--- src/rtl/vr16_pkg.sv ---
`default_nettype none
// ============================================================================
//  Module   : vr16_pkg
//  Purpose  : Shared constants for the VR16 execute stage: opcodes, the
//             execute-stage state encoding and register-file indices.
//  Ports    : none (package)
//  Revision : 1.0  initial release
// ============================================================================
package vr16_pkg;

    // Opcodes presented by the decoder on op[2:0]
    localparam logic [2:0] OP_ADD = 3'b000;
    localparam logic [2:0] OP_SUB = 3'b001;
    localparam logic [2:0] OP_AND = 3'b010;
    localparam logic [2:0] OP_OR  = 3'b011;
    localparam logic [2:0] OP_XOR = 3'b100;
    localparam logic [2:0] OP_SHL = 3'b101;
    localparam logic [2:0] OP_SHR = 3'b110;
    localparam logic [2:0] OP_MUL = 3'b111;

    // Execute-stage state encoding (explicit 2-bit width)
    typedef enum logic [1:0] {
        ST_IDLE = 2'd0,
        ST_MUL  = 2'd1,
        ST_DONE = 2'd2
    } state_t;

    // Register-file destination indices
    localparam logic [1:0] REG_A = 2'b00;
    localparam logic [1:0] REG_B = 2'b01;
    localparam logic [1:0] REG_C = 2'b10;
    localparam logic [1:0] REG_D = 2'b11;

endpackage : vr16_pkg
`default_nettype wire

--- src/rtl/mul_iter.sv ---
`default_nettype none
// ============================================================================
//  Module   : mul_iter
//  Purpose  : Iterative unsigned shift-add multiplier, one partial product
//             per clock, MUL_CYCLES iterations per operation.
//  Ports    : clk          - core clock, rising edge
//             reset        - asynchronous active-low reset
//             start        - load operands and begin (ignored while running)
//             multiplicand - first operand
//             multiplier   - second operand
//             done         - high in the cycle whose closing edge performs
//                            the final iteration
//             product      - accumulator value after the current iteration;
//                            the full product when done is high
//  Revision : 1.0  initial release
// ============================================================================
module mul_iter #(
    parameter int WIDTH      = 16,
    parameter int MUL_CYCLES = 16
) (
    input  logic                 clk,
    input  logic                 reset,
    input  logic                 start,
    input  logic [WIDTH-1:0]     multiplicand,
    input  logic [WIDTH-1:0]     multiplier,
    output logic                 done,
    output logic [2*WIDTH-1:0]   product
);

    localparam int CNT_W = $clog2(MUL_CYCLES);
    localparam logic [CNT_W-1:0] c_last = CNT_W'(MUL_CYCLES - 1);

    logic [2*WIDTH-1:0] r_mcand;
    logic [WIDTH-1:0]   r_mplier;
    logic [2*WIDTH-1:0] r_acc;
    logic [CNT_W-1:0]   r_count;
    logic               r_busy;
    logic [2*WIDTH-1:0] w_acc_next;

    // Partial product for this iteration is selected by the multiplier LSB.
    assign w_acc_next = r_mplier[0] ? (r_acc + r_mcand) : r_acc;

    // Exposing the post-iteration value lets the parent capture the final
    // product on the same edge that retires the last iteration.
    assign product = w_acc_next;
    assign done    = r_busy && (r_count == c_last);

    always_ff @(posedge clk or negedge reset) begin
        if (!reset) begin
            r_mcand  <= '0;
            r_mplier <= '0;
            r_acc    <= '0;
            r_count  <= '0;
            r_busy   <= 1'b0;
        end else if (r_busy) begin
            r_acc    <= w_acc_next;
            r_mcand  <= r_mcand << 1;
            r_mplier <= r_mplier >> 1;
            r_count  <= r_count + CNT_W'(1);
            if (r_count == c_last) begin
                r_busy <= 1'b0;
            end
        end else if (start) begin
            r_mcand  <= {{WIDTH{1'b0}}, multiplicand};
            r_mplier <= multiplier;
            r_acc    <= '0;
            r_count  <= '0;
            r_busy   <= 1'b1;
        end
    end

endmodule : mul_iter
`default_nettype wire

--- src/rtl/alu_exec.sv ---
`default_nettype none
// ============================================================================
//  Module   : alu_exec
//  Purpose  : VR16 execute stage. Single-cycle logic/arith/shift ops and a
//             16-cycle iterative MUL, feeding the register file.
//  Ports    : clk, reset (async active-low)
//             start, op, dest_sel, operand_a, operand_b  - request from decoder
//             busy          - MUL in progress, start ignored
//             alu_result    - registered result to the register file
//             write_enable  - one-cycle pulse marking a valid result
//             select_reg    - destination index aligned with write_enable
//             carry, zero   - flags of the last result
//  Revision : 1.0  initial release
// ============================================================================
module alu_exec
    import vr16_pkg::*;
#(
    parameter int WIDTH      = 16,
    parameter int MUL_CYCLES = 16
) (
    input  logic             clk,
    input  logic             reset,
    input  logic             start,
    input  logic [2:0]       op,
    input  logic [1:0]       dest_sel,
    input  logic [WIDTH-1:0] operand_a,
    input  logic [WIDTH-1:0] operand_b,
    output logic             busy,
    output logic [WIDTH-1:0] alu_result,
    output logic             write_enable,
    output logic [1:0]       select_reg,
    output logic             carry,
    output logic             zero
);

    localparam int SH_W = $clog2(WIDTH);

    state_t             r_state;
    state_t             w_state_next;

    logic [WIDTH-1:0]   r_result;
    logic               r_we;
    logic [1:0]         r_sel;
    logic               r_carry;
    logic               r_zero;
    logic [1:0]         r_mul_dest;

    logic               w_accept;
    logic               w_mul_start;
    logic               w_single;
    logic               w_mul_done;
    logic [2*WIDTH-1:0] w_mul_product;

    logic [SH_W-1:0]    w_shamt;
    logic [WIDTH:0]     w_sum;
    logic [WIDTH:0]     w_diff;
    logic [WIDTH:0]     w_shl;
    logic [WIDTH:0]     w_shr;
    logic [WIDTH-1:0]   w_res;
    logic               w_carry;

    // Requests are taken in IDLE and DONE; a running MUL blocks everything.
    assign w_accept    = start && (r_state != ST_MUL);
    assign w_mul_start = w_accept && (op == OP_MUL);
    assign w_single    = w_accept && (op != OP_MUL);

    mul_iter #(
        .WIDTH      (WIDTH),
        .MUL_CYCLES (MUL_CYCLES)
    ) u_mul_iter (
        .clk          (clk),
        .reset        (reset),
        .start        (w_mul_start),
        .multiplicand (operand_a),
        .multiplier   (operand_b),
        .done         (w_mul_done),
        .product      (w_mul_product)
    );

    // ------------------------------------------------------------------
    // Single-cycle datapath
    // ------------------------------------------------------------------
    assign w_shamt = operand_b[SH_W-1:0];
    assign w_sum   = {1'b0, operand_a} + {1'b0, operand_b};
    // Bit WIDTH of the extended difference is the unsigned borrow.
    assign w_diff  = {1'b0, operand_a} - {1'b0, operand_b};
    // The extra guard bit on each shift catches the last bit shifted out,
    // and naturally stays 0 for a zero shift amount.
    assign w_shl   = {1'b0, operand_a} << w_shamt;
    assign w_shr   = {operand_a, 1'b0} >> w_shamt;

    always_comb begin
        w_res   = '0;
        w_carry = 1'b0;
        case (op)
            OP_ADD: begin
                w_res   = w_sum[WIDTH-1:0];
                w_carry = w_sum[WIDTH];
            end
            OP_SUB: begin
                w_res   = w_diff[WIDTH-1:0];
                w_carry = w_diff[WIDTH];
            end
            OP_AND: w_res = operand_a & operand_b;
            OP_OR:  w_res = operand_a | operand_b;
            OP_XOR: w_res = operand_a ^ operand_b;
            OP_SHL: begin
                w_res   = w_shl[WIDTH-1:0];
                w_carry = w_shl[WIDTH];
            end
            OP_SHR: begin
                w_res   = w_shr[WIDTH:1];
                w_carry = w_shr[0];
            end
            default: begin
                w_res   = '0;
                w_carry = 1'b0;
            end
        endcase
    end

    // ------------------------------------------------------------------
    // Control FSM
    // ------------------------------------------------------------------
    always_ff @(posedge clk or negedge reset) begin
        if (!reset) begin
            r_state <= ST_IDLE;
        end else begin
            r_state <= w_state_next;
        end
    end

    always_comb begin
        w_state_next = r_state;
        case (r_state)
            ST_IDLE, ST_DONE: w_state_next = w_mul_start ? ST_MUL : ST_IDLE;
            ST_MUL:           if (w_mul_done) w_state_next = ST_DONE;
            default:          w_state_next = ST_IDLE;
        endcase
    end

    // ------------------------------------------------------------------
    // Output registers: written on a single-cycle accept or on the edge
    // that retires the final MUL iteration; otherwise they hold.
    // ------------------------------------------------------------------
    always_ff @(posedge clk or negedge reset) begin
        if (!reset) begin
            r_result   <= '0;
            r_we       <= 1'b0;
            r_sel      <= 2'b00;
            r_carry    <= 1'b0;
            r_zero     <= 1'b0;
            r_mul_dest <= 2'b00;
        end else begin
            r_we <= 1'b0;
            if (w_mul_done) begin
                r_result <= w_mul_product[WIDTH-1:0];
                r_carry  <= |w_mul_product[2*WIDTH-1:WIDTH];
                r_zero   <= (w_mul_product[WIDTH-1:0] == '0);
                r_sel    <= r_mul_dest;
                r_we     <= 1'b1;
            end else if (w_single) begin
                r_result <= w_res;
                r_carry  <= w_carry;
                r_zero   <= (w_res == '0);
                r_sel    <= dest_sel;
                r_we     <= 1'b1;
            end
            if (w_mul_start) begin
                r_mul_dest <= dest_sel;
            end
        end
    end

    assign busy         = (r_state == ST_MUL);
    assign alu_result   = r_result;
    assign write_enable = r_we;
    assign select_reg   = r_sel;
    assign carry        = r_carry;
    assign zero         = r_zero;

endmodule : alu_exec
`default_nettype wire

--- config.mk ---
export PLATFORM = asap7
export DESIGN_NAME = alu_exec
export DESIGN_NICKNAME = d
export VERILOG_FILES = /design/src/rtl/vr16_pkg.sv /design/src/rtl/mul_iter.sv /design/src/rtl/alu_exec.sv
export SDC_FILE = /design/constraint.sdc
export NUM_CORES = 1
export LEC_CHECK = 0
export BUFFER_PORTS_ARGS = -buffer_cell BUFx2_ASAP7_75t_R
export CORE_UTILIZATION = 65
export CORNER = BC
export CTS_BUF_LIST = BUFx8_ASAP7_75t_R BUFx16f_ASAP7_75t_R
export CTS_CLUSTER_SIZE = 8
export DETAILED_ROUTE_END_ITERATION = 16
export PLACE_DENSITY = 0.85
export SYNTH_ARGS = -nofsm -noshare
export SYNTH_HDL_FRONTEND = slang
export SYNTH_SLANG_ARGS = --single-unit
--- constraint.sdc ---
# times in ps, capacitances in fF
create_clock -name clk -period 610 [get_ports clk]
set_input_delay 30.5 -clock clk [delete_from_list [all_inputs] [get_ports clk]]
set_output_delay 30.5 -clock clk [all_outputs]
set_load 10 [all_outputs]
[Yosys cells after proc, flatten, opt, wreduce, memory -nomap -nowiden]
Cells that the tools add are included.
Cells by class
  add/subtract/negate cells: 4
  eq/ne operators: 13
  shift-type cells: 2
  mux-type cells: 27
  bitwise operators: 3
  reductions and logical operators: 12
Operators by type and width (count)
  2-to-1 mux 32 bit: 5
  one-hot mux 16 bit (7 select lines): 1
  2-to-1 mux 16 bit: 4
  adder 32 bit: 1
  zero test 16 bit: 2
  adder 16 x 16 -> 17 bit: 1
  << shifter 16 x 4 -> 17 bit: 1
  right shift 17 x 4 -> 17 bit: 1
  subtractor 16 x 16 -> 17 bit: 1
  bitwise AND 16 bit: 1
  OR 16 bit: 1
  OR reduction 16 bit: 1
  bitwise XOR 16 bit: 1
  == test 3 bit, second input constant: 4
  2-to-1 mux 1 bit: 10
  2-to-1 mux 4 bit: 2
  == test 3 x 2 -> 1 bit, second input constant: 2
  2-to-1 mux 2 bit: 3
  adder 4 x 1 -> 4 bit, second input constant: 1
  == test 4 bit, second input constant: 1
  logical AND 1 bit: 4
  != test 2 x 1 -> 1 bit, second input constant: 2
  one-hot mux 1 bit (4 select lines): 1
  one-hot mux 2 bit (2 select lines): 1
  other kinds (8): 9
Word-level totals
  register bits: 110
  output and inout port bits: 22

[Depth between registers and ports, before layout]
Gate-level depths: netlist of run 1.
  word-level depth: 5
  depth in mapped cells: 15
  gate-level depth less buffers: 13

[By module]
A second synthesis of run 1 with hierarchy kept.
Unflattened totals
  cell total of the unflattened synthesis: 1525
  area, all modules: 187.936 um^2
Modules (own cells, without submodules)
  mul_iter: times used 1, cells each 796, area each 104.728 um^2, sequential area each 32.222 um^2
  alu_exec: times used 1, cells each 729, area each 83.208 um^2, sequential area each 9.477 um^2

[Least setup slack after synthesis of run 1]
Ideal clock, no wire load.
  path kind: in2reg
  from: input operand_b[0]
  to: register r_zero, in the netlist zero
  arrival time: 347.4 ps
  data required time: 595.4 ps
  path slack: 248.0 ps
  stages: 15
  buffers on the path: 3
  path through: BUFx3 -> BUFx3 -> BUFx2 -> AND2x2 -> FAx1 -> MAJx2 -> AO221x1 -> AND2x2 -> AO21x1 -> XNOR2x2 -> AOI22x1 -> AND4x1 -> AND5x1 -> AND5x1 -> AO21x2
Between the ends
  word-level cells in the longest chain between the ends: 5
  elaborated cells on any way between the ends: 11
  those cells by class: add/sub (2); shift (2); mux (3); bitwise (3); reduce/logical (1)
RTL lines
  from (decl): RTL line alu_exec.sv:27  | input logic [WIDTH-1:0] operand_b,
  subtractor 16 x 16 -> 17 bit, or another cell as far along: RTL line alu_exec.sv:86  | assign w_diff = {1'b0, operand_a} - {1'b0, operand_b};
  one-hot mux 16 bit (7 select lines) (*): RTL line alu_exec.sv:95  | case (op)
  zero test 16 bit (*): RTL line alu_exec.sv:165  | r_zero <= (w_res == '0);
  2-to-1 mux 1 bit (*): RTL line alu_exec.sv:162  | end else if (w_single) begin
  2-to-1 mux 1 bit (*): RTL line alu_exec.sv:156  | if (w_mul_done) begin
  to (signal assigned): RTL line alu_exec.sv:159  | r_zero <= (w_mul_product[WIDTH-1:0] == '0);
  to (signal assigned): RTL line alu_exec.sv:165
  to (decl): RTL line alu_exec.sv:45  | logic r_zero;
Mark *: on every way between the ends. The rest lies on a longest branch, timed or not. The select of a mux whose other input is x is not followed.
A chain may end at the register's enable or synchronous reset.

[Final worst setup path of run 1]
Ends and elaborated chain as after synthesis.

==> key figures, run 1 <==
Worst setup path
  • Crit end category: flop
  • Worst reg2reg setup slack: about 230 ps
  • CP arrival: 429 ps
  • Critical path fanouts, max: 51
  • Worst setup path category: input port to flop
  • Reg-to-Reg Start: u_mul_iter.r_mcand[0]
  • Reg2reg path depth: 13
  • Reg2Reg Capture Point: carry
  • Nature of the critical path startpoint: input port
  • Worst Path Required: 641 ps

Synthesis
  • Synth area leaders: DFFASRHQNx1 22%, NAND2x1 5.8%, OA211x2 5.2%, XOR2x2 5.1%, AO21x1 4.6%
  • Async SR Flop Fraction: 100%
  • #FFs+latches synth: 110
  • Post-synth cell types: 46
  • Warning count from the yosys run: 1
  • Post-Syn Area: 190 µm²
  • Yosys top cell area share: 21.9%
  • Synth Instances: approximately 1600
  • Synthesized area per cell: 0.122 µm²
  • Leading area contributor after synthesis: DFFASRHQNx1
  • Dominant synthesized flop cell: DFFASRHQNx1
  • Register area share after synthesis: around 22%

Clock network
  • Cts bufs inserted: 9
  • Clock Sinks: between 100 and 150
  • Clock tree buffer depth: 2
  • Post-CTS Setup Inserts: 0
  • H-tree levels: 3
  • Skew-Pair Late Insertion Delay: 47 ps
  • CTS tree: built
  • Clock root buffer: BUFx8
  • Clk slew on worst S/H paths: between 15 and 20 ps

Global routing
  • Vias in the first global route: about 13000
  • Pin count of the biggest net entering global routing: 111
  • Global-route wire length before repair: between 6 and 7 mm
  • Grt total ovfl: 0
  • Tot GR Track Use: 14.8%

Floorplan
  • IO Pins: 62
  • Core region area: approximately 290 µm²
  • Die Wd: approximately 19 µm
  • Std cell rows: 63
  • Die height: 19.1 µm
  • Starting Density: roughly 66%
  • Die area: 365 µm²

Finish
  • Multi-input combinational cell area: approximately 130 µm²
  • Fin area: 196 µm²
  • Share of cells above drive strength 1: 35.1%
  • Most frequent cells in the layout: 126 x NAND2x1, 110 x DFFASRHQNx1, 110 x TIEHIx1
  • Largest regs: u_mul_iter.r_acc (32), u_mul_iter.r_mcand (32)
  • Syn-to-layout area delta: 3.07%
  • Antenna diodes: 0
  • Number of fill cells: around 1500
  • Util after Layout: about two thirds
  • Commonest non-fill, non-tap cell in the layout: NAND2x1
  • Area occupied by registers: 41.7 µm²
  • Nets: 1652

Route
  • DRT Pass-1 Iters: 5
  • M4 wire length: between 800 and 900 µm
  • # DRC: 0
  • Final wirelength: about 4.6 mm
  • Post-route ant nets: 0
  • Iter 0 DRT Violations: ~460
  • Via count: about 15000
  • WL M2: roughly 1.5 mm
  • M3 WL: roughly 2.2 mm
  • Via-per-instance ratio: 8.88
  • WL per Instance: 2.62 µm

STA
  • Final worst path period need: between 300 and 400 ps
  • Final setup fails: 0
  • Final count of pins violating max slew: 0
  • RSZ-0062 raised after global routing: no
  • Slew HR: 33.9%
  • Period utilisation layout: 65.3%
  • Worst-Margin Slew: between 200 and 250 ps
  • Setup TNS: 0 ps
  • Fmax: 2510 MHz
  • Endpoints failing hold: 0
  • Final Skew: 4.81 ps
  • Worst hold slack: roughly 4 ps

Placed design
  • DP Area: 193 µm²
  • RD Place Congestion: roughly 0.67
  • Port Buffer Count: between 60 and 70
  • DP HPWL: 3.40 mm

Hold path
  • Hold path start: start
  • Worst hold path depth: 2
  • Hold Path End: r_state[0]
  • Worst Hold Class: input port to flop

Power and ir drop
  • Pwr Density: 14900 mW/mm²
  • Total Power: between 2 and 3 mW
  • Peak supply drop: ~4.9 mV
  • Lkg Pwr: 116 nW

Job
  • Max-cap violations: 0

Status
  • Run status: finished, final reports clean
## timing repair
item                      in CTS  in global routing
resized for setup              0                  0
hold buffers                   2                  1
hold endpoints to repair       2                  9
## where the power goes
part           total, mW  internal, mW  leakage [nW]  switching (mW)
Combinational       2.05         0.990           102            1.06
Sequential         0.685         0.458          12.9           0.227
Clock              0.182        0.0760          1.91           0.106
## through the flow
step / worst slack [ps] / std cells
global route: 211 / 1740
floorplan: 248 / 1669
global placement: 183 / 1720
CTS: 225 / 1738
detailed placement: 179 / 1720
finish: 212 / 1740
## routing by layer
metal	track usage, %	part of all wire [%]	up-vias
M3	29.3	47	1428
M4	4.97	18	127
M5	2.70	2.5	7
M7	0	0	-
M1	-	-	5514
M6	0	0.13	0
M2	35.4	32	8371
## final cells by class
type	count	area share [%]
tap	126	1.87
multi-input combinational	1198	67.6
inverter	106	2.39
clock buffer	9	0.803
tie	110	2.45
sequential	110	21.3
clock inverter	7	0.565
timing repair buffer	74	3.04
## cells by family after synthesis
| kind of cell | after synthesis | share of synthesized area [%] |
|---|---|---|
| buffers and inverters | 251 | 8.37 |
| other | 1 | 0.0230 |
| AOI/OAI and AO/OA | 522 | 32.6 |
| adders and majority gates | 49 | 3.50 |
| and+or+nand+nor | 531 | 25.4 |
| xor gates and xnor gates | 96 | 8.11 |
| DFF | 110 | 21.9 |
## how the worst max path moves through the flow
stage            startpoint   end  slack [ps]
2_1_floorplan  operand_b[0]  zero         248
3_3_place_gp   operand_b[0]  zero         183
3_5_place_dp   operand_b[0]  zero         179
4_1_cts        operand_b[0]  zero         225
5_1_grt        operand_b[0]  zero         211
6_report       operand_b[0]  zero         212
## critical path: stages
cell,delay (ps)
BUFx2,53
NAND2x1,37
INVx1,20
FAx1,31
OAI21x1,18
AO221x1,27
OA211x2,27
AO221x1,34
XOR2x2,25
AOI22x1,12
AND4x1,24
AND5x1,30
AND5x1,30
AO21x2,15
## cells in the mapped netlist (all sizes together) (5+ instances only)
cell / number
AND2: 91
AND3: 49
AND4: 24
AND5: 8
AO21: 101
AO22: 7
AO221: 31
AO32: 19
AOI21: 72
AOI211: 18
AOI221: 5
BUF: 145
DFFASRHQN: 110
INV: 106
MAJ: 46
NAND2: 126
NAND3: 6
NOR2: 63
NOR3: 7
OA21: 69
OA211: 85
OA22: 5
OA221: 5
OAI21: 71
OAI22: 16
OR2: 60
OR3: 77
OR4: 15
OR5: 5
XNOR2: 36
XOR2: 60
Note: power is estimated with default switching activity, not from simulation.
==> run 2: changes to the inputs <==
--- a/config.mk
+++ b/config.mk
@@ -5,13 +5,14 @@
 export SDC_FILE = /design/constraint.sdc
 export NUM_CORES = 1
 export LEC_CHECK = 0
+export ABC_AREA = 1
 export BUFFER_PORTS_ARGS = -buffer_cell BUFx2_ASAP7_75t_R
-export CORE_UTILIZATION = 65
+export CORE_UTILIZATION = 58
 export CORNER = BC
 export CTS_BUF_LIST = BUFx8_ASAP7_75t_R BUFx16f_ASAP7_75t_R
 export CTS_CLUSTER_SIZE = 8
 export DETAILED_ROUTE_END_ITERATION = 16
-export PLACE_DENSITY = 0.85
+export PLACE_DENSITY = 0.81
 export SYNTH_ARGS = -nofsm -noshare
 export SYNTH_HDL_FRONTEND = slang
 export SYNTH_SLANG_ARGS = --single-unit
==> constraint.sdc (replaced) <==
# times in ps, capacitances in fF
create_clock -name clk -period 360 [get_ports clk]
set_input_delay 18 -clock clk [delete_from_list [all_inputs] [get_ports clk]]
set_output_delay 18 -clock clk [all_outputs]
set_load 10 [all_outputs]
==> run 2 against run 1 <==
Against the previous run:
- utilization shrank 5.7 points
- synthesized area grew 8.8%
- synthesized cell count grew 16%
- clock skew shrank 1.1 ps
- cell area grew 11%
- worst setup slack lost 170 ps
- die area grew 19%
- cell count grew 19%
- sequential share of layout area shrank 2.1 points
- critical endpoint is now carry
- highest routed layer unchanged
==> key figures, run 2 <==
STA
  • Final Skew: 3.67 ps (-1.14 ps)
  • Worst-Margin Slew: 276 ps (+64.1 ps)
  • RSZ-0062 raised after global routing: no
  • Setup TNS: 0 ps (unchanged)
  • Final setup fails: 0 (unchanged)
  • Final setup margin: 43.0 ps (-169 ps)
  • Final worst path period need: about 320 ps
  • Slew HR: 13.9% (-20 points)
  • Worst hold slack: 2.57 ps (-1.55 ps)
  • Period utilisation layout: 88.1%
  • Final count of pins violating max slew: 0 (unchanged)
  • Endpoints failing hold: 0 (unchanged)
  • Fmax: about 3200 MHz

Worst setup path
  • WP buf/inv: 1 (-1)
  • Slowest stage cell on the critical path: DFFASRHQNx1
  • Crit end category: flop
  • Worst Path Required: 391 ps (-249 ps)
  • CP arrival: 348 ps (-81 ps)
  • Nature of the critical path startpoint: flop
  • Worst reg2reg setup slack: 43 ps (-190 ps)
  • Critical path fanouts, max: 5 (-90%)
  • Critical Path Max Stage Delay: 57 ps (+4 ps)
  • Worst setup path category: flop to flop
  • Top delay family on crit path: simple AND/OR/NAND/NOR gates
  • Crit path cell chain: NOR2x1 > FAx1 > INVx1 > NAND2x1 > NOR2x1 > OAI21x1 > OAI21x1 > AOI21x1 > XOR2x1 > AOI21x1 > NAND2x1 > NOR3x1 > NAND2x1 > OAI21x1 > NAND2x2

Placed design
  • DP Area: 215 µm² (+11%)
  • Dpl ws: 49.9 ps (-129 ps)
  • RD Place Congestion: 0.651 (-2.9%)
  • Cell count after placement: 2044 (+19%)
  • Port Buffer Count: 61 (unchanged)
  • DP HPWL: 3.96 mm (+16%)

Route
  • Via count: 16024 (+3.7%)
  • WL per Instance: 2.36 µm (-10%)
  • # DRC: 0 (unchanged)
  • Final wirelength: 4.87 mm (+6.6%)
  • DRT Pass-1 Iters: 4 (-1)
  • Via-per-instance ratio: 7.76 (-13%)
  • Iter 0 DRT Violations: 359 (-22%)
  • Post-route ant nets: 0 (unchanged)

Finish
  • Area occupied by registers: 41.7 µm² (unchanged)
  • Fin area: 217 µm² (+11%)
  • Most frequent cells in the layout: 289 x NOR2x1, 216 x INVx1, 190 x NAND2x1
  • Number of fill cells: 1898 (+26%)
  • Nets: 1964 (+19%)
  • Multi-input combinational cell area: 146 µm² (+10%)
  • Commonest non-fill, non-tap cell in the layout: NOR2x1
  • Fin cells: 2064 (+19%)
  • Largest regs: u_mul_iter.r_acc (32), u_mul_iter.r_mcand (32)
  • Util after Layout: 61.8% (-5.7 points)
  • Antenna diodes: 0 (unchanged)
  • Syn-to-layout area delta: 4.94%
  • Share of cells above drive strength 1: 20.8% (-14 points)

Global routing
  • Grt total ovfl: 0 (unchanged)
  • Gr busiest metal: M2
  • Global routing usage on M4: 3.25% (-1.7 points)
  • Pin count of the biggest net entering global routing: 89 (-20%)
  • Global-route wire length before repair: 7.52 mm (+8.2%)
  • M3 Use GR: 28.0% (-1.3 points)
  • Tot GR Track Use: 13.7% (-1.2 points)
  • Vias in the first global route: 14251 (+7.3%)
  • M2 Usage GRT: 32.8% (-2.6 points)

Power and ir drop
  • Switching share of power: 53.3% (+5.6 points)
  • Lkg Pwr: 121 nW (+3.9%)
  • Peak supply drop: 6.21 mV (+28%)
  • Logic pwr share: 69.9% (-0.4 points)
  • Sequential share of power: 23.2% (-0.3 points)
  • Internal power: 1.95 mW (+28%)
  • NetSw: 2.23 mW (+60%)
  • Total Power: 4.18 mW (+43%)
  • Pwr Density: 19200 mW/mm² (+29%)
  • Clock power frac: 6.9% (+0.6 points)

Synthesis
  • Dominant synthesized flop cell: DFFASRHQNx1
  • Post-Syn Area: 207 µm² (+8.8%)
  • Post-synth cell types: 46 (unchanged)
  • #FFs+latches synth: 110 (unchanged)
  • Synthesized area per cell: 0.115 µm² (-5.8%)
  • Most common library cells after synthesis: 289 x NOR2x1, 216 x INVx1, 190 x NAND2x1, 157 x AOI21x1, 155 x OAI21x1
  • Leading area contributor after synthesis: DFFASRHQNx1
  • Yosys top cell area share: 20.2% (-1.8 points)
  • Async SR Flop Fraction: 100% (unchanged)
  • Register area share after synthesis: 20.2% (-1.8 points)
  • Most frequent cell after synthesis: NOR2x1
  • Warning count from the yosys run: 1 (unchanged)
  • Synth Instances: 1802 (+16%)
  • Synth area leaders: DFFASRHQNx1 20%, NOR2x1 12%, AOI21x1 8.9%, OAI21x1 8.7%, NAND2x1 8.0%

Clock network
  • Clk slew on worst S/H paths: 17 ps (about the same)
  • H-tree levels: 3 (unchanged)
  • Clock tree buffer depth: 2 (unchanged)
  • Clock Sinks: 110 (unchanged)
  • Clock root buffer: BUFx8
  • Cts bufs inserted: 9 (unchanged)
  • CTS tree: built
  • Skew-Pair Late Insertion Delay: 46 ps (about the same)
  • Cts hold-fix bufs: 3 (+1)
  • Post-CTS resize count: 0 (unchanged)
  • Post-CTS Setup Inserts: 0 (unchanged)

Floorplan
  • Die height: 20.9 µm (+9.3%)
  • Core region area: 351 µm² (+21%)
  • Starting Density: 58.9% (-6.6 points)
  • IO Pins: 62 (unchanged)
  • Std cell rows: 69 (+9.5%)
  • Die area: 436 µm² (+19%)
  • Die Wd: 20.9 µm (+9.3%)

Job
  • Max-cap violations: 0 (unchanged)

Status
  • Run status: finished, final reports clean

Hold path
  • Worst Hold Class: input port to flop
[run 2: cell types whose count changed after synthesis, moves of 29 or more]
cell     delta
OR3x1      -76
OA211x2    -84
BUFx2      -68
OR2x2      -42
OAI21x1    +84
NAND2x1    +64
INVx1     +112
AOI21x1    +85
NOR2x1    +226
MAJx2      -41
AO21x1     +29
OA21x2     -32
[run 2: final timing paths]
check	from	cells past startpoint	to
setup / recovery	u_mul_iter.r_mcand[0]	15	carry
hold / removal	operand_b[7]	3	u_mul_iter.r_mplier[7]
setup reg to reg	u_mul_iter.r_mcand[0]	15	carry
hold reg to reg	u_mul_iter.r_mcand[31]	1	u_mul_iter.r_mcand[31]
max in group asynchronous	reset	3	alu_result[10]
min in group asynchronous	reset	2	u_mul_iter.r_mcand[20]
[run 2: cell families after synthesis]
family / count (synthesis) / synth area share [%]
buffers and inverters: 331 / 9.10
adders and majority gates: 8 / 0.613
xor gates and xnor gates: 80 / 6.28
DFF: 110 / 20.2
and+or+nand+nor: 696 / 32.2
other: 1 / 0.0212
AOI/OAI and AO/OA: 576 / 31.6
[run 2: final cells by class]
type | instances | area share [%]
Multi-Input combinational cell | 1360 | 67.4
Sequential cell | 110 | 19.2
Inverter | 246 | 5.25
Timing Repair Buffer | 84 | 3.11
Tie cell | 110 | 2.22
Tap cell | 138 | 1.85
Clock buffer | 9 | 0.726
Clock inverter | 7 | 0.235
[run 2: power groups by stage]
stage / logic [mW] / registers (mW) / clock network (mW)
after global routing: 3.02 / 0.984 / 0.304
after floorplan: 2.67 / 0.899 / 0
after CTS: 2.89 / 0.967 / 0.290
after detailed placement: 2.89 / 0.976 / 0
after global placement: 2.86 / 0.971 / 0
final: 2.92 / 0.969 / 0.289
[run 2: layer usage]
metal	wire length, µm	part of all wire [%]
M7	0	0
M6	3	0.062
M5	88	1.8
M4	731	15
M3	2420	50
M2	1620	33
[run 2: worst register-to-register path: cells and delay by family (launching register included)]
kind	cells	stage delay, ps
buf+inv	1	16
flops	1	57
fa+ha+maj	1	29
simple gates	7	106
xor+xnor	1	18
compound gates	5	79
==> run 3: changes to the inputs <==
--- a/config.mk
+++ b/config.mk
@@ -5,14 +5,14 @@
 export SDC_FILE = /design/constraint.sdc
 export NUM_CORES = 1
 export LEC_CHECK = 0
-export ABC_AREA = 1
 export BUFFER_PORTS_ARGS = -buffer_cell BUFx2_ASAP7_75t_R
-export CORE_UTILIZATION = 58
+export CORE_MARGIN = 1
+export CORE_UTILIZATION = 57
 export CORNER = BC
 export CTS_BUF_LIST = BUFx8_ASAP7_75t_R BUFx16f_ASAP7_75t_R
 export CTS_CLUSTER_SIZE = 8
 export DETAILED_ROUTE_END_ITERATION = 16
-export PLACE_DENSITY = 0.81
+export PLACE_DENSITY = 0.8
 export SYNTH_ARGS = -nofsm -noshare
 export SYNTH_HDL_FRONTEND = slang
 export SYNTH_SLANG_ARGS = --single-unit
==> run 3 against run 2 <==
Against the previous run:
- power rose by 22%
- clock power up 11%
- combinational power is 28% higher
- via count shrank 1.2%
- global-route usage is 0.35 points higher
- fmax shrank 9.5%
- flip-flop and latch count unchanged
- first-iteration DRC count is 32% higher
- critical path depth down 2
- cell area is 6.6% lower
==> key figures, run 3 (same netlist as run 1, synthesis figures left out) <==
Route
  • Via count: 15832 (-1.2%)
  • WL per Instance: 2.67 µm (+13%)
  • Post-route ant nets: 0 (unchanged)
  • DRT Pass-1 Iters: 4 (unchanged)
  • Final wirelength: 4.86 mm (-0.16%)
  • Via-per-instance ratio: 8.69 (+12%)
  • Iter 0 DRT Violations: 474 (+32%)
  • # DRC: 0 (unchanged)

Global routing
  • Grt total ovfl: 0 (unchanged)
  • Tot GR Track Use: 14.0% (+0.35 points)
  • Pin count of the biggest net entering global routing: 85 (-4.5%)
  • Global-route wire length before repair: 7.34 mm (-2.4%)
  • Vias in the first global route: 13663 (-4.1%)

Worst setup path
  • Reg2Reg Capture Point: carry
  • WP buf/inv: 1 (unchanged)
  • CP arrival: 381 ps (+33 ps)
  • Reg2reg path depth: 13 (-2)
  • Slowest stage cell on the critical path: DFFASRHQNx1
  • Top delay family on crit path: compound AO/OA/AOI/OAI gates
  • Nature of the critical path startpoint: flop
  • Worst reg2reg setup slack: 10 ps (-33 ps)
  • Reg-to-Reg Start: u_mul_iter.r_acc[1]
  • Critical Path Max Stage Delay: 51 ps (-6 ps)
  • Worst Path Required: 391 ps (about the same)
  • Crit end category: flop
  • Critical path fanouts, max: 5 (unchanged)
  • Worst setup path category: flop to flop
  • CP most frequent cell: OA21x2
  • Crit path cell chain: INVx1 > FAx1 > OAI21x1 > AOI221x1 > OA31x2 > OA21x2 > OA21x2 > XNOR2x2 > OA21x2 > OA211x2 > AND5x1 > AO32x1 > OAI22x1

Finish
  • Share of cells above drive strength 1: 37.9% (+17 points)
  • Commonest non-fill, non-tap cell in the layout: NAND2x1
  • Antenna diodes: 0 (unchanged)
  • Nets: 1725 (-12%)
  • Largest regs: u_mul_iter.r_acc (32), u_mul_iter.r_mcand (32)
  • Syn-to-layout area delta: 6.65%
  • Multi-input combinational cell area: 132 µm² (-9.4%)
  • Number of fill cells: 1740 (-8.3%)
  • Most frequent cells in the layout: 126 x NAND2x1, 110 x DFFASRHQNx1, 110 x TIEHIx1
  • Area occupied by registers: 41.7 µm² (unchanged)
  • Fin area: 203 µm² (-6.6%)
  • Fin cells: 1821 (-12%)
  • Util after Layout: 61.6% (-0.21 points)

Hold path
  • Hold path start: operand_a[0]
  • Hold Path End: u_mul_iter.r_mcand[0]
  • Worst Hold Class: input port to flop
  • Worst hold path depth: 2 (-1)

Placed design
  • Cell count after placement: 1795 (-12%)
  • Port Buffer Count: 61 (unchanged)
  • RD Place Congestion: 0.647 (-0.57%)
  • DP HPWL: 3.74 mm (-5.6%)
  • DP Area: 199 µm² (-7.3%)

STA
  • Endpoints failing hold: 0 (unchanged)
  • Final worst path period need: 350 ps (+33.2 ps)
  • Period utilisation layout: 97.3% (+9.2 points)
  • Worst-Margin Slew: 166 ps (-109 ps)
  • Final count of pins violating max slew: 0 (unchanged)
  • Final Skew: 4.31 ps (+0.641 ps)
  • Fmax: 2860 MHz (-9.5%)
  • Slew HR: 48.1% (+34 points)
  • Final setup fails: 0 (unchanged)
  • Setup TNS: 0 ps (unchanged)
  • RSZ-0062 raised after global routing: no

Floorplan
  • Core region area: 329 µm² (-6.2%)
  • Die height: 20.3 µm (-3.0%)
  • Std cell rows: 67 (-2.9%)
  • Die area: 411 µm² (-5.8%)
  • IO Pins: 62 (unchanged)
  • Starting Density: 57.8% (-1.1 points)
  • Die Wd: 20.3 µm (-3.0%)

Power and ir drop
  • Pwr Density: 25100 mW/mm² (+31%)
  • Lkg Pwr: 122 nW (+0.89%)
  • Peak supply drop: 8.58 mV (+38%)

Status
  • Run status: finished, final reports clean

Clock network
  • Clock Sinks: 110 (unchanged)
  • Cts bufs inserted: 9 (unchanged)
  • Clk slew on worst S/H paths: 17 ps (about the same)
  • Clock root buffer: BUFx8
  • Clock tree buffer depth: 2 (unchanged)
  • H-tree levels: 3 (unchanged)
  • CTS tree: built
  • Skew-Pair Late Insertion Delay: 47 ps (about the same)

Job
  • Max-cap violations: 0 (unchanged)
==> run 3: cell count changes in the layout (fill, tap and decap cells not counted), sizes merged, moves of 28 or more <==
cell,previous run,this run
NOR2,311,63
INV,253,109
NAND2,218,126
AOI21,157,72
OA211,1,85
OAI21,155,71
OR3,1,77
BUF,93,156
MAJ,5,46
OR2,19,60
OA21,37,69
AO21,129,101
==> run 3: how the worst max path moves through the flow <==
stage / from / endpoint / slack, ps / depth (start not counted)
4_1_cts: u_mul_iter.r_acc[1] / carry / 10 / 13
3_3_place_gp: u_mul_iter.r_acc[1] / carry / 17 / 13
3_5_place_dp: u_mul_iter.r_acc[1] / carry / 12 / 13
6_report: u_mul_iter.r_acc[1] / carry / 10 / 13
5_1_grt: u_mul_iter.r_acc[1] / carry / 0.002 / 13
2_1_floorplan: operand_b[0] / zero / 10 / 15
==> run 3: final cells by class <==
class                           count  area share, %
Multi-Input combinational cell   1198           65.3
Tap cell                          134           1.93
Inverter                          106           2.31
Sequential cell                   110           20.6
Timing Repair Buffer              147           5.95
Tie cell                          110           2.37
Clock inverter                      7          0.762
Clock buffer                        9          0.777
==> run 3: repair_timing <==
| item | CTS | global route |
|---|---|---|
| endpoints found under the hold margin | 23 | 0 |
| resized for setup | 0 | 0 |
| setup buffers | 0 | 1 |
| endpoints found under the setup margin | 0 | 1 |
| hold buffers | 9 | 0 |
==> run 3: routing by layer <==
layer  GRT usage (%)  up-vias  wire, µm
M4              4.79       89       796
M1                 -     5658         -
M2              33.9     8622      1620
M6                 0        0         3
M7                 0        -         0
M5              2.17        2        91
M3              27.5     1461      2340
==> run 3: worst reg2reg max path, stage delays in order (launching register included) <==
cell and delay, ps:
DFFASRHQNx1 51, INVx1 14, FAx1 28, OAI21x1 21, AOI221x1 23, OA31x2 31
OA21x2 25, OA21x2 23, XNOR2x2 28, OA21x2 19, OA211x2 22, AND5x1 17
AO32x1 25, OAI22x1 12
==> run 3: power by group <==
group	internal, mW	switching (mW)
combinational	1.76	1.97
clock	0.131	0.189
sequential	0.776	0.270
total	2.66	2.43
==> run 3: stage by stage <==
step,power [mW],setup slack (ps),hold WS (ps)
floorplan,4.32,10.5,1.10
global placement,4.69,16.9,27.3
detailed placement,4.73,12.0,27.9
CTS,5.05,10.3,1.52
global route,5.23,0.00239,1.54
finish,5.09,9.74,3.05
